`src/rtl/prefetch_unit.sv`:
```
// Instruction prefetch stage feeding the decoder.
// It fetches words sequentially on the instruction bus and keeps a tag queue of
// request PCs to label the in-order responses. Responses are buffered in a FIFO
// that is presented to decode with a valid/ready handshake. A redirect flushes
// the FIFO and marks the responses still in flight for discard.
//
// Ports:
//   clk_i, reset_i          clock, synchronous active-high reset
//   jump_i, jump_addr_i     redirect strobe and target (bits[1:0] ignored)
//   ireqvalid_o/ready_i     fetch request handshake, address on ireqaddr_o
//   irspvalid_i/err_i/data  in-order fetch responses, no backpressure
//   ids_valid_o/ready_i     FIFO head handshake to decode
//   ids_ins_o/pc_o/ferr_o   head instruction, its PC and bus-error flag
module prefetch_unit #(
  parameter int unsigned         P_XLEN         = 32,
  parameter int unsigned         P_DEPTH        = 4,
  parameter logic [P_XLEN-1:0]   P_RESET_VECTOR = '0
) (
  input  logic              clk_i,
  input  logic              reset_i,
  input  logic              jump_i,
  input  logic [P_XLEN-1:0] jump_addr_i,
  output logic              ireqvalid_o,
  input  logic              ireqready_i,
  output logic [P_XLEN-1:0] ireqaddr_o,
  input  logic              irspvalid_i,
  input  logic              irsperr_i,
  input  logic [31:0]       irspdata_i,
  output logic              ids_valid_o,
  input  logic              ids_ready_i,
  output logic [31:0]       ids_ins_o,
  output logic [P_XLEN-1:0] ids_pc_o,
  output logic              ids_ferr_o
);

  localparam int unsigned PW = $clog2(P_DEPTH);
  localparam int unsigned CW = PW + 1;
  localparam int unsigned SW = CW + 1;
  localparam logic [P_XLEN-1:0] RESET_PC = P_RESET_VECTOR & ~P_XLEN'(3);

  logic [P_XLEN-1:0] pc_q, pc_d;
  logic [CW-1:0]     cnt_q, cnt_d;
  logic [CW-1:0]     out_q, out_d;
  logic [CW-1:0]     disc_q, disc_d;
  logic [PW-1:0]     rd_ptr_q, rd_ptr_d;
  logic [PW-1:0]     wr_ptr_q, wr_ptr_d;
  logic [PW-1:0]     tag_rd_q, tag_rd_d;
  logic [PW-1:0]     tag_wr_q, tag_wr_d;
  logic              ids_valid_q, ids_valid_d;
  logic [31:0]       ids_ins_q, ids_ins_d;
  logic [P_XLEN-1:0] ids_pc_q, ids_pc_d;
  logic              ids_ferr_q, ids_ferr_d;

  logic [31:0]       fifo_ins_q [P_DEPTH];
  logic [P_XLEN-1:0] fifo_pc_q  [P_DEPTH];
  logic              fifo_err_q [P_DEPTH];
  logic [P_XLEN-1:0] tag_pc_q   [P_DEPTH];

  logic              credit_c;
  logic              req_fire_c;
  logic              rsp_fire_c;
  logic              tag_pop_c;
  logic              push_c;
  logic              pop_c;
  logic [CW-1:0]     cnt_after_pop_c;
  logic [P_XLEN-1:0] tag_head_c;
  logic              unused_jump_lsb;

  assign unused_jump_lsb = ^jump_addr_i[1:0];

  // Credits cover both buffered entries and every in-flight response.
  assign credit_c    = ((SW'(cnt_q) + SW'(out_q)) < SW'(P_DEPTH));
  assign ireqvalid_o = !reset_i && !jump_i && credit_c;
  assign ireqaddr_o  = pc_q;
  assign req_fire_c  = ireqvalid_o && ireqready_i;

  // A response with nothing outstanding is a leftover from before reset.
  assign rsp_fire_c  = irspvalid_i && (out_q != '0);
  // Tags of discarded responses were flushed with the redirect.
  assign tag_pop_c   = rsp_fire_c && (disc_q == '0);
  assign push_c      = tag_pop_c && !jump_i;
  assign pop_c       = ids_valid_q && ids_ready_i && !jump_i;
  assign tag_head_c  = tag_pc_q[tag_rd_q];

  assign ids_valid_o = ids_valid_q;
  assign ids_ins_o   = ids_ins_q;
  assign ids_pc_o    = ids_pc_q;
  assign ids_ferr_o  = ids_ferr_q;

  // Next-state: counters, pointers and the registered view of the FIFO head.
  always_comb begin
    pc_d        = pc_q;
    cnt_d       = cnt_q;
    out_d       = out_q;
    disc_d      = disc_q;
    rd_ptr_d    = rd_ptr_q;
    wr_ptr_d    = wr_ptr_q;
    tag_rd_d    = tag_rd_q;
    tag_wr_d    = tag_wr_q;
    ids_valid_d = ids_valid_q;
    ids_ins_d   = ids_ins_q;
    ids_pc_d    = ids_pc_q;
    ids_ferr_d  = ids_ferr_q;

    cnt_after_pop_c = cnt_q - CW'(pop_c);

    if (req_fire_c) begin
      pc_d     = pc_q + P_XLEN'(4);
      tag_wr_d = tag_wr_q + PW'(1);
    end
    out_d = out_q + CW'(req_fire_c) - CW'(rsp_fire_c);
    if (rsp_fire_c && (disc_q != '0)) begin
      disc_d = disc_q - CW'(1);
    end
    if (tag_pop_c) begin
      tag_rd_d = tag_rd_q + PW'(1);
    end
    if (push_c) begin
      wr_ptr_d = wr_ptr_q + PW'(1);
    end
    if (pop_c) begin
      rd_ptr_d = rd_ptr_q + PW'(1);
    end
    cnt_d = cnt_q + CW'(push_c) - CW'(pop_c);

    // Head for next cycle: the incoming word if the FIFO is otherwise empty,
    // else the stored entry; the data outputs hold when nothing is left.
    ids_valid_d = (cnt_d != '0);
    if (cnt_d != '0) begin
      if (cnt_after_pop_c == '0) begin
        ids_ins_d  = irspdata_i;
        ids_pc_d   = tag_head_c;
        ids_ferr_d = irsperr_i;
      end else begin
        ids_ins_d  = fifo_ins_q[rd_ptr_d];
        ids_pc_d   = fifo_pc_q[rd_ptr_d];
        ids_ferr_d = fifo_err_q[rd_ptr_d];
      end
    end

    // Redirect overrides everything; in-flight responses become discards.
    if (jump_i) begin
      pc_d        = {jump_addr_i[P_XLEN-1:2], 2'b00};
      cnt_d       = '0;
      rd_ptr_d    = '0;
      wr_ptr_d    = '0;
      tag_rd_d    = '0;
      tag_wr_d    = '0;
      out_d       = out_q - CW'(rsp_fire_c);
      disc_d      = out_q - CW'(rsp_fire_c);
      ids_valid_d = 1'b0;
      ids_ins_d   = ids_ins_q;
      ids_pc_d    = ids_pc_q;
      ids_ferr_d  = ids_ferr_q;
    end
  end

  // State registers.
  always_ff @(posedge clk_i) begin
    if (reset_i) begin
      pc_q        <= RESET_PC;
      cnt_q       <= '0;
      out_q       <= '0;
      disc_q      <= '0;
      rd_ptr_q    <= '0;
      wr_ptr_q    <= '0;
      tag_rd_q    <= '0;
      tag_wr_q    <= '0;
      ids_valid_q <= 1'b0;
      ids_ins_q   <= '0;
      ids_pc_q    <= '0;
      ids_ferr_q  <= 1'b0;
    end else begin
      pc_q        <= pc_d;
      cnt_q       <= cnt_d;
      out_q       <= out_d;
      disc_q      <= disc_d;
      rd_ptr_q    <= rd_ptr_d;
      wr_ptr_q    <= wr_ptr_d;
      tag_rd_q    <= tag_rd_d;
      tag_wr_q    <= tag_wr_d;
      ids_valid_q <= ids_valid_d;
      ids_ins_q   <= ids_ins_d;
      ids_pc_q    <= ids_pc_d;
      ids_ferr_q  <= ids_ferr_d;
    end
  end

  // Storage arrays; contents are qualified by the pointers, so no reset.
  always_ff @(posedge clk_i) begin
    if (push_c) begin
      fifo_ins_q[wr_ptr_q] <= irspdata_i;
      fifo_pc_q[wr_ptr_q]  <= tag_head_c;
      fifo_err_q[wr_ptr_q] <= irsperr_i;
    end
    if (req_fire_c) begin
      tag_pc_q[tag_wr_q] <= pc_q;
    end
  end

endmodule

```
`config.mk`:
```
export PLATFORM = ihp-sg13g2
export DESIGN_NAME = prefetch_unit
export DESIGN_NICKNAME = d
export VERILOG_FILES = /design/src/rtl/prefetch_unit.sv
export SDC_FILE = /design/constraint.sdc
export NUM_CORES = 1
export LEC_CHECK = 0
export ABC_AREA = 1
export BUFFER_PORTS_ARGS = -buffer_cell sg13g2_buf_2
export CORE_MARGIN = 24
export CORE_UTILIZATION = 44
export DETAILED_ROUTE_END_ITERATION = 10
export HOLD_SLACK_MARGIN = 0.12
export PLACE_DENSITY = 0.66
export SLEW_MARGIN = 10
export SYNTH_ARGS = -nofsm -noshare
export SYNTH_HDL_FRONTEND = slang
export SYNTH_SLANG_ARGS = --single-unit
export TNS_END_PERCENT = 10
```
`constraint.sdc`:
```
create_clock -name clk_i -period 2.3 [get_ports clk_i]
set_input_delay 0.23 -clock clk_i [delete_from_list [all_inputs] [get_ports clk_i]]
set_output_delay 0.23 -clock clk_i [all_outputs]
set_load 0.02 [all_outputs]
```
# Word-level counts from Yosys, hierarchy flattened
# Memories as Yosys holds them, arrays and structs flattened. A register that Yosys moved wholly into a read port is not among the register bits.
# Cells that the tools add are included.
# W data, S select, Z words.
# word_totals
out_inout_bits	99
ramBits	388
input_bits	71
mem_count	4
elab_cells	67
ff_bits	115
# op_classes
bitwise_logic	1
n_reduce_logical	20
addsub	13
n_lt_le_gt_ge	1
mux	15
# mem_list
memory	words	width	rd	rd_ports_with_merged_regs	write_ports	line	rtl
fifo_ins_q	4	32	1	0	1	54	logic [31:0] fifo_ins_q [P_DEPTH];
fifo_pc_q	4	32	1	0	1	55	logic [P_XLEN-1:0] fifo_pc_q [P_DEPTH];
tag_pc_q	4	32	1	1	1	57	logic [P_XLEN-1:0] tag_pc_q [P_DEPTH];
fifo_err_q	4	1	1	0	1	56	logic fifo_err_q [P_DEPTH];
# ops
cell	n
$mux W32	4
$add A32 B3 Y32 const B	1
$sub A3 B1 Y3	4
$logic_and A1 B1 Y1	9
$mux W3	3
$reduce_bool A3 Y1	3
$add A2 B1 Y2 const B	4
$add A3 B1 Y3	2
$logic_not A3 Y1	2
$mux W2	3
$mux W1	5
$add A3 B3 Y4	1
$lt A4 B3 Y1 const B	1
$reduce_bool A2 Y1	2
$sub A3 B1 Y3 const B	1
$logic_not A1 Y1	2
$reduce_and A2 Y1	1
$reduce_or A2 Y1	1
$not A1 Y1	1

# Logic depth before layout (Yosys ltp)
# Gate-level depths: netlist (run 1).
# depth
word_depth	8
ltp_mapped	21
mapped_depth_nobuf	15

# Least setup slack after synthesis (run 1)
# No wires, ideal clock.
# synth_path
path_type	reg-to-reg
from	register pc_q[2], in the netlist ireqaddr_o[2]
to	register pc_q[31], in the netlist ireqaddr_o[31]
path_buffers	6
path_slack_ns	0.055
stages_incl_launch_ff	22
synth_period_minus_slack_ns	2.245
required_ns	2.182
setup_time_ns	0.118
arrival_time_ns	2.127
path_cell_list	dfrbpq_1 -> buf_8 -> nand3_1 -> buf_4 -> nor3_2 -> nand4_1 -> buf_4 -> nor3_2 -> nand4_1 -> buf_4 -> nor3_2 -> nand4_1 -> buf_4 -> nor3_2 -> nand4_1 -> buf_4 -> nor3_2 -> nand2_2 -> nor2_2 -> nand3_1 -> nor2b_1 -> nor2b_2
# synth_between
elab_chain_len	3
# synth_lines
item	line	rtl
start: declaration	41	logic [P_XLEN-1:0] pc_q, pc_d;
start signal: assignment	174	pc_q <= pc_d;
$add A32 B3 Y32	108	pc_d = pc_q + P_XLEN'(4);
$mux W32	107	if (req_fire_c) begin
$mux W32	142	if (jump_i) begin
# No other way between the ends. The select of a mux whose other input is x is not followed.
# A chain may end at the register's enable or synchronous reset.

# Worst setup path in the final report (run 1)
# layout_path
from	register pc_q[4], in the netlist ireqaddr_o[4]
to	register pc_q[31], in the netlist ireqaddr_o[31]
# Same word-level chain as after synthesis.

==> results of run 1 <==
metal layers:
layer / GRT usage / wire [µm] / up-vias
Metal2: 0.190 / 40400 / 8684
Metal5: 0 / 6 / -
Metal1: - / - / 10302
Metal4: 0.000266 / 1560 / 2
Metal3: 0.146 / 39300 / 304
what timing repair did:
item                                   in CTS  in global routing
setup buffers                              14                  2
setup endpoints to repair                   5                 72
gates resized for setup                     3                 14
cloned                                      0                  0
endpoints found under the hold margin     173                  9
pin swaps                                   8                  9
hold buffers                               52                  9
cells in the final DEF (no fill, tap or decap), types with 58 or more instances in the layout:
cell type and n:
a21oi_1 357, buf_1 278, buf_16 81, buf_2 197, dfrbpq_1 483, dlygate4sd3_1 61, inv_1 244, nand2_1 425
nand3_1 58, nor2_1 71, nor3_1 72, o21ai_1 507, tiehi 485
final cells by class:
class / instances / area [µm²]
timing repair buffer: 548 / 5040
inverter: 256 / 1420
multi-input combinational: 1620 / 14500
sequential: 485 / 23800
tie: 489 / 3550
clock buffer: 82 / 3700
fill: 4948 / 40900
power breakdown:
group	internal, mW	switching (mW)	total [mW]
Clock	5.14	2.57	7.71
Sequential	12.8	0.296	13.1
Combinational	0.978	1.61	2.58
Total	18.9	4.47	23.4
cells by family (layout without fill, tap and decap cells):
group	after synthesis	in the layout	share of synthesized area
muxes	56	56	0.0245
xor gates and xnor gates	13	13	0.00454
other	2	489	0.000349
AOI/OAI and AO/OA	895	895	0.197
buffers and inverters	495	886	0.0787
DFF	485	485	0.572
and+or+nand+nor	656	656	0.123
worst max-delay path: stages (launching register included):
cell and delay, ps:
dfrbpq_2 180, nand3_1 130, nor3_2 110, nand4_1 160, nor3_2 130, nand4_1 110
buf_2 120, nor3_2 80, nand4_1 160, nor3_2 110, nand4_1 160, nor3_2 190
nand2_2 110, nor2_2 70, nand3_1 80, nor2b_2 100, nor2b_2 40
sequential cells by signal, indices dropped and copies added, names as in the netlist, named ones only:
name,cells
cnt_q,3
disc_q,3
fifo_err_q,4
fifo_ins_q,128
fifo_pc_q,120
ids_ferr_o,1
ids_ins_o,32
ids_pc_o,30
ids_valid_o,1
ireqaddr_o,30
out_q,3
rd_ptr_q,2
tag_pc_q,120
tag_rd_q,2
tag_wr_q,2
wr_ptr_q,2
metrics by stage:
stage          setup WS (ps)  power (mW)  utilization
6_report                 163        23.4        0.560
5_1_grt                -73.3        24.2        0.560
4_1_cts                -20.3        23.4        0.558
3_5_place_dp           -60.3        15.6        0.508
3_3_place_gp           -12.1        15.5        0.508
2_1_floorplan           55.0        14.8            -
final timing paths:
kind	endpoint	slack, ps	cells after the start
max	ireqaddr_o[31]	160	16
min	ireqaddr_o[29]	170	3
max reg2reg	ireqaddr_o[31]	160	16
min reg2reg	tag_pc_q[2][7]	280	2
==> out/qor.yml, run 1 <==
rsz0062_at_grt: "yes"
fin_cells: 3480
slew_viol_final: 0
worstSetupEndpointType: "flip-flop"
drv_fanout: 1
num_io_pins: 170
drt_iter0_drc: 804
setup_viol: 0
die_area_um2: 126000
violations: "fanout limit"
ys_ff_latch: 485
die_w_um: 355
nNetsFinal: 3549
cts.path.max_buffers: 3
dr.pass1.iters: 4
grt_pass1_wl_um: 128000
cp-start-kind: "flip-flop"
ys.flop_type: "dfrbpq_1"
vias_per_cell: 5.54
clk_pin_slew_ps: 20
antenna_found_initial: 0
clk_latency_ps: 330
finalHoldWorstSlack_ps: 171
avgSynthCellArea_um2: 16.0
crit_path_start: "ireqaddr_o[4]"
cts_tree: "built"
core-area_um2: 92900
vdd_ir_drop_max_v: 0.0277
tapCellCount: 0
portBuffers: 163
netlist_instances: 2602
fin_crit_ps: 2140
synth_cell_types: 32
ant_nets: 0
crit_required_ps: 2510
ys_seq_area_frac: 0.572
hold_path_class: "in -> reg"
finalWirelength_um: 81300
cts-root-buf: "buf_16"
syn_area_um2: 41500
antenna_cells: 0
drive_above_1_share: 0.0920
leakagePower_nw: 2870
clkSinkCount: 485
arrival_ps: 2350
cp_max_fo: 5
min-delay-start: "jump_addr_i[29]"
synth_area_leaders: "dfrbpq_1 57%, o21ai_1 11%, a21oi_1 7.8%, nand2_1 7.4%, buf_1 3.8%"
synth_top_area_share: 0.572
fin_worst_skew_ps: 15.1
drcViolationCount: 0
htree_levels: 4
wl_per_cell_um: 23.4
place_area_um2: 47200
max-cap-violations: 0
worst_slew_pin_slew_ps: 334
grt-ovfl-total: 0
synth_commonest_cells: "507 x o21ai_1, 485 x dfrbpq_1, 426 x nand2_1, 358 x a21oi_1, 246 x inv_1"
row_count: 80
final_area_um2: 52000
vias: 19292
cts_buffers: 78
synth_largest_area_cell: "dfrbpq_1"
syn2layout_area_growth_pct: 25.2
grt.total_usage: 0.0831
dp.cells: 3323
p_per_area_nw_per_um2: 450
fin_crit_sh: 0.929
start_util: 0.447
hpwlAfterDp_um: 62400
setup_tns_ps: 0
hold_viol: 0
first_global_vias: 19865
place_congestion: 0.552
max_freq_ghz: 0.468
yosysMostFrequentCell: "o21ai_1"
maxSlewHeadroom: 0.867
grt_max_degree: 17
status: "finished, violations left"
die_h_um: 355
reg2reg_from: "ireqaddr_o[4]"
yosysWarnings: 1
criticalPathCategory: "reg -> reg"
Power figures use the tool's default switching activity.
==> run 2, diff against run 1 <==
Settings changed: BUFFER_PORTS_ARGS -buffer_cell sg13g2_buf_2 to unset, CORE_MARGIN 24 to 20, DONT_BUFFER_PORTS set to 1, GPL_TIMING_DRIVEN set to 1, PLACE_DENSITY 0.66 to 0.64.
==> run 2 against run 1 <==
Against the previous run:
- the run still ends with fanout limit unresolved
- wire length is 0.60% higher
- register-to-register slack worse by 120 ps
- cell area is 2.1% lower
- count of clock-buffer cells in the layout stayed put
- first-iteration DRC count stayed put
- maximum frequency is 5.3% lower
- die area is 4.5% lower
- sequential power hardly changed
- clock power hardly changed
- clock skew is 2.9 ps lower
- largest cell class unchanged
==> out/qor.yml, run 2 (synthesis results as in run 1) <==
cp-start-kind: "flip-flop"
p_clk_frac: 0.332
p_seq_frac: 0.569
grt-ovfl-total: 0
r2r_setup_slack_ps: 40
final_cell_mix: "507 x o21ai_1, 485 x dfrbpq_1, 485 x tiehi, 422 x nand2_1, 358 x a21oi_1"
vias_per_cell: 5.63
fin_crit_sh: 0.982
p_per_area_nw_per_um2: 456
vdd_ir_drop_max_v: 0.0113
setup_viol: 0
layout_commonest_cell: "o21ai_1"
drcViolationCount: 0
reg.largest.list: "fifo_ins_q (128), fifo_pc_q (120), tag_pc_q (120)"
dr.pass1.iters: 4
fin_cells: 3348
final_area_um2: 50900
worst_slew_pin_slew_ps: 348
cp_max_fo: 5
finalWirelength_um: 81800
grt_pass1_wl_um: 127000
largest_register_ffs: 128
die_w_um: 347
dp.cells: 3178
finalHoldWorstSlack_ps: 110
switching_power_mw: 4.41
worstSetupEndpointType: "flip-flop"
hpwlAfterDp_um: 61300
top_register: "fifo_ins_q"
comb_power_share: 0.099
die_h_um: 347
die_area_um2: 121000
wl_per_cell_um: 24.4
antenna_cells: 0
first_global_vias: 19134
max_freq_ghz: 0.443
num_io_pins: 170
drv_fanout: 1
slew_viol_final: 0
core-area_um2: 92800
maxSlewHeadroom: 0.861
row_count: 80
place_area_um2: 45900
p_int_mw: 18.8
cts_buffers: 78
grt.total_usage: 0.0875
clk_latency_ps: 330
vias: 18856
arrival_ps: 2470
cts.path.max_buffers: 3
leakagePower_nw: 2900
ant_nets: 0
max-cap-violations: 0
p_sw_frac: 0.190
finalPower_mw: 23.2
cts_tree: "built"
start_util: 0.448
rsz0062_at_grt: "yes"
place_congestion: 0.531
hold_path_class: "in -> reg"
fin_crit_ps: 2260
violations: "fanout limit"
hold_viol: 0
fin_worst_skew_ps: 12.2
drive_above_1_share: 0.0460
nNetsFinal: 3417
htree_levels: 4
setup_tns_ps: 0
grt_max_degree: 34
criticalPathCategory: "reg -> reg"
antenna_found_initial: 1
status: "finished, violations left"
clkSinkCount: 485
cts-root-buf: "buf_16"
portBuffers: 0
drt_iter0_drc: 804
tapCellCount: 0
clk_pin_slew_ps: 20
syn2layout_area_growth_pct: 22.5
crit_required_ps: 2510
[run 2: layout make-up]
type                            count  area, µm²
Multi-Input combinational cell   1620      14500
Timing Repair Buffer              416       3950
Clock buffer                       82       3700
Sequential cell                   485      23800
Fill cell                        5084      41800
Tie cell                          489       3550
Inverter                          256       1420
[run 2: repair_timing]
item / 4_1_cts / 5_1_grt
gates cloned: 0 / 0
endpoints found under the hold margin: 198 / 1
endpoints found under the setup margin: 1 / 56
setup buffers: 7 / 6
hold buffers: 72 / 2
pin swaps: 5 / 11
resized for setup: 0 / 18
[run 2: worst paths after layout]
path / from / end / depth (start not counted)
hold / removal: jump_i / ireqaddr_o[24] / 2
setup reg to reg: ireqaddr_o[3] / ireqaddr_o[31] / 16
hold reg to reg: tag_pc_q[2][20] / tag_pc_q[2][20] / 2
setup / recovery: ireqaddr_o[3] / ireqaddr_o[31] / 16
[run 2: worst max-delay path, stage by stage, from the launching register on]
cell,delay [ps]
dfrbpq_1,180
nand3_1,130
nor3_2,110
nand4_1,170
nor3_2,150
nand4_1,180
nor3_2,140
nand4_1,190
nor3_2,140
nand4_1,160
nor3_2,180
buf_1,120
nand4_1,80
nand2_1,70
nand2_2,50
nor2b_2,60
nor2b_2,30
[run 2: power by group through the flow]
stage / Sequential (mW) / Combinational, mW / Clock [mW]
6_report: 13.2 / 2.30 / 7.70
3_3_place_gp: 13.3 / 2.07 / 0
2_1_floorplan: 13.2 / 1.64 / 0
3_5_place_dp: 13.3 / 2.14 / 0
4_1_cts: 13.2 / 2.28 / 7.79
5_1_grt: 13.3 / 2.61 / 8.09
[run 2: per-layer routing]
| layer | vias to the layer above | part of all wire | GRT usage | wire, µm |
|---|---|---|---|---|
| Metal5 | - | 0.000061 | 0 | 5 |
| Metal4 | 2 | 0.019 | 0.000348 | 1530 |
| Metal3 | 286 | 0.46 | 0.148 | 37600 |
| Metal2 | 8519 | 0.52 | 0.207 | 42700 |
| Metal1 | 10049 | - | - | - |
[run 2: through the flow]
stage / setup WS (ps) / util
after floorplan: 55.0 / -
after global placement: 16.8 / 0.494
after detailed placement: 12.2 / 0.494
after CTS: 0.353 / 0.548
after global routing: -219 / 0.549
final: 42.1 / 0.549
==> run 3, diff against run 2 <==
Settings changed: CORE_UTILIZATION 44 to 55, PLACE_DENSITY 0.64 to 0.77, SETUP_SLACK_MARGIN set to 0.05.
==> run 3 against run 2 <==
Against the previous run:
- the flow finishes with violations (fanout limit, setup timing)
- maximum frequency down 8.6%
- clock skew down 5.8 ps
- non-clock buffer count down 3
- highest routed layer unchanged
==> out/qor.yml, run 3 (synthesis results as in run 1) <==
p_per_area_nw_per_um2: 455
finalWirelength_um: 80200
layout_commonest_cell: "o21ai_1"
die_h_um: 315
drcViolationCount: 0
hpwlAfterDp_um: 59500
reg2reg_from: "ireqaddr_o[2]"
htree_levels: 4
path_common_cell: "nor3_2"
min-delay-start: "jump_i"
syn2layout_area_growth_pct: 22.7
vdd_ir_drop_max_v: 0.00654
place_area_um2: 45700
ant_nets: 0
cp-start-kind: "flip-flop"
hold_path_class: "in -> reg"
first_global_vias: 19357
grt_pass1_wl_um: 127000
place_congestion: 0.543
criticalPathCategory: "reg -> reg"
final_area_um2: 51000
post-place-ws_ps: 37.4
reg.largest.list: "fifo_ins_q (128), fifo_pc_q (120), tag_pc_q (120)"
worst_slew_pin_slew_ps: 394
nNetsFinal: 3414
fill_cells: 3420
cts.path.max_buffers: 3
max_stage_delay_ps: 230
crit_required_ps: 2570
fin_ws_ps: -170
antenna_found_initial: 0
leakagePower_nw: 1820
antenna_cells: 0
grt-ovfl-total: 0
cts_tree: "built"
dr_wl_metal4_um: 2870
clk_pin_slew_ps: 20
finalPower_mw: 23.2
core-area_um2: 74700
metal2Wirelength_um: 42900
arrival_ps: 2740
clkSinkCount: 485
final_cell_mix: "507 x o21ai_1, 485 x dfrbpq_1, 485 x tiehi, 423 x nand2_1, 356 x a21oi_1"
maxSlewHeadroom: 0.843
fin_worst_skew_ps: 6.40
cts-root-buf: "buf_8"
slew_viol_final: 0
multi_input_area_um2: 14600
fin_crit_sh: 1.07
die_area_um2: 99100
start_util: 0.556
r2r_cells: 16
clk_latency_ps: 400
worstHoldPathCells: 4
max-cap-violations: 0
hold_viol: 0
fin_crit_ps: 2470
slowest_stage: "nand4_1"
largest_register_ffs: 128
vias_per_cell: 5.78
utilization: 0.682
vias: 19330
drive_above_1_share: 0.0481
grt_max_degree: 38
worstSetupEndpointType: "flip-flop"
violations: "fanout limit, setup timing"
max_freq_ghz: 0.405
drv_fanout: 1
dr.pass1.iters: 4
wl_per_cell_um: 24.0
drt_iter0_drc: 945
grt.total_usage: 0.104
status: "finished, violations left"
layout.area.seq_um2: 23800
row_count: 72
setup_viol: 7
tapCellCount: 0
wl_metal3_um: 34500
die_w_um: 315
portBuffers: 0
top_register: "fifo_ins_q"
crit_chain: "nand3_1 > nor3_2 > nand4_1 > buf_2 > nor3_2 > nand4_1 > nor3_2 > nand4_1 > nor3_2 > nand4_1 > nor3_2 > buf_1 > nand2_2 > a21oi_1 > nand2b_1 > a21oi_2"
cts_buffers: 78
crit_path_start: "ireqaddr_o[2]"
rsz0062_at_grt: "yes"
num_io_pins: 170
setup_tns_ps: -710
cp_max_fo: 4
-- run 3: cell types whose count changed in the layout (fill, tap and decap cells not counted), sizes merged --
cell and delta:
buf -17, dlygate4sd2 -1, dlygate4sd3 +15
-- run 3: path summary, 6_finish.rpt --
check / to / slack, ps
hold / removal: ireqaddr_o[31] / 150
setup / recovery: ireqaddr_o[30] / -170
setup reg to reg: ireqaddr_o[30] / -170
hold reg to reg: tag_pc_q[1][23] / 290
-- run 3: repair_timing --
| item | 4_1_cts | 5_1_grt |
|---|---|---|
| gates resized for setup | 1 | 20 |
| setup buffers | 2 | 12 |
| hold buffers | 87 | 0 |
| pin swaps | 3 | 11 |
| setup endpoints to repair | 5 | 123 |
| hold endpoints to repair | 204 | 0 |
-- run 3: cell type report --
cell class / count / area share
sequential: 485 / 0.466
tie: 489 / 0.0696
clock buffer: 82 / 0.0721
inverter: 256 / 0.0278
multi-input combinational: 1620 / 0.285
timing repair buffer: 413 / 0.0792
-- run 3: layer usage --
metal,GRT usage,part of all wire
Metal3,0.163,0.43
Metal2,0.263,0.53
Metal5,0,0.00072
Metal4,0.00211,0.036
-- run 3: worst max-delay path: cells and delay by family (launching register included) --
family                 cells  cell delay (ps)
buffers and inverters      2              260
AOI/OAI and AO/OA          2              190
and+or+nand+nor           12             1700
DFF                        1              180
-- run 3: per-stage QoR --
| step | cells | hold WS [ps] |
|---|---|---|
| final | 3345 | 152 |
| after global routing | 3345 | 129 |
| after global placement | 3161 | 278 |
| after detailed placement | 3161 | 281 |
| after floorplan | 3089 | 268 |
| after CTS | 3332 | 126 |
-- run 3: power breakdown --
part	switching, mW	internal (mW)
Clock	2.52	5.11
Sequential	0.437	12.8
Combinational	1.45	0.900
Total	4.41	18.8
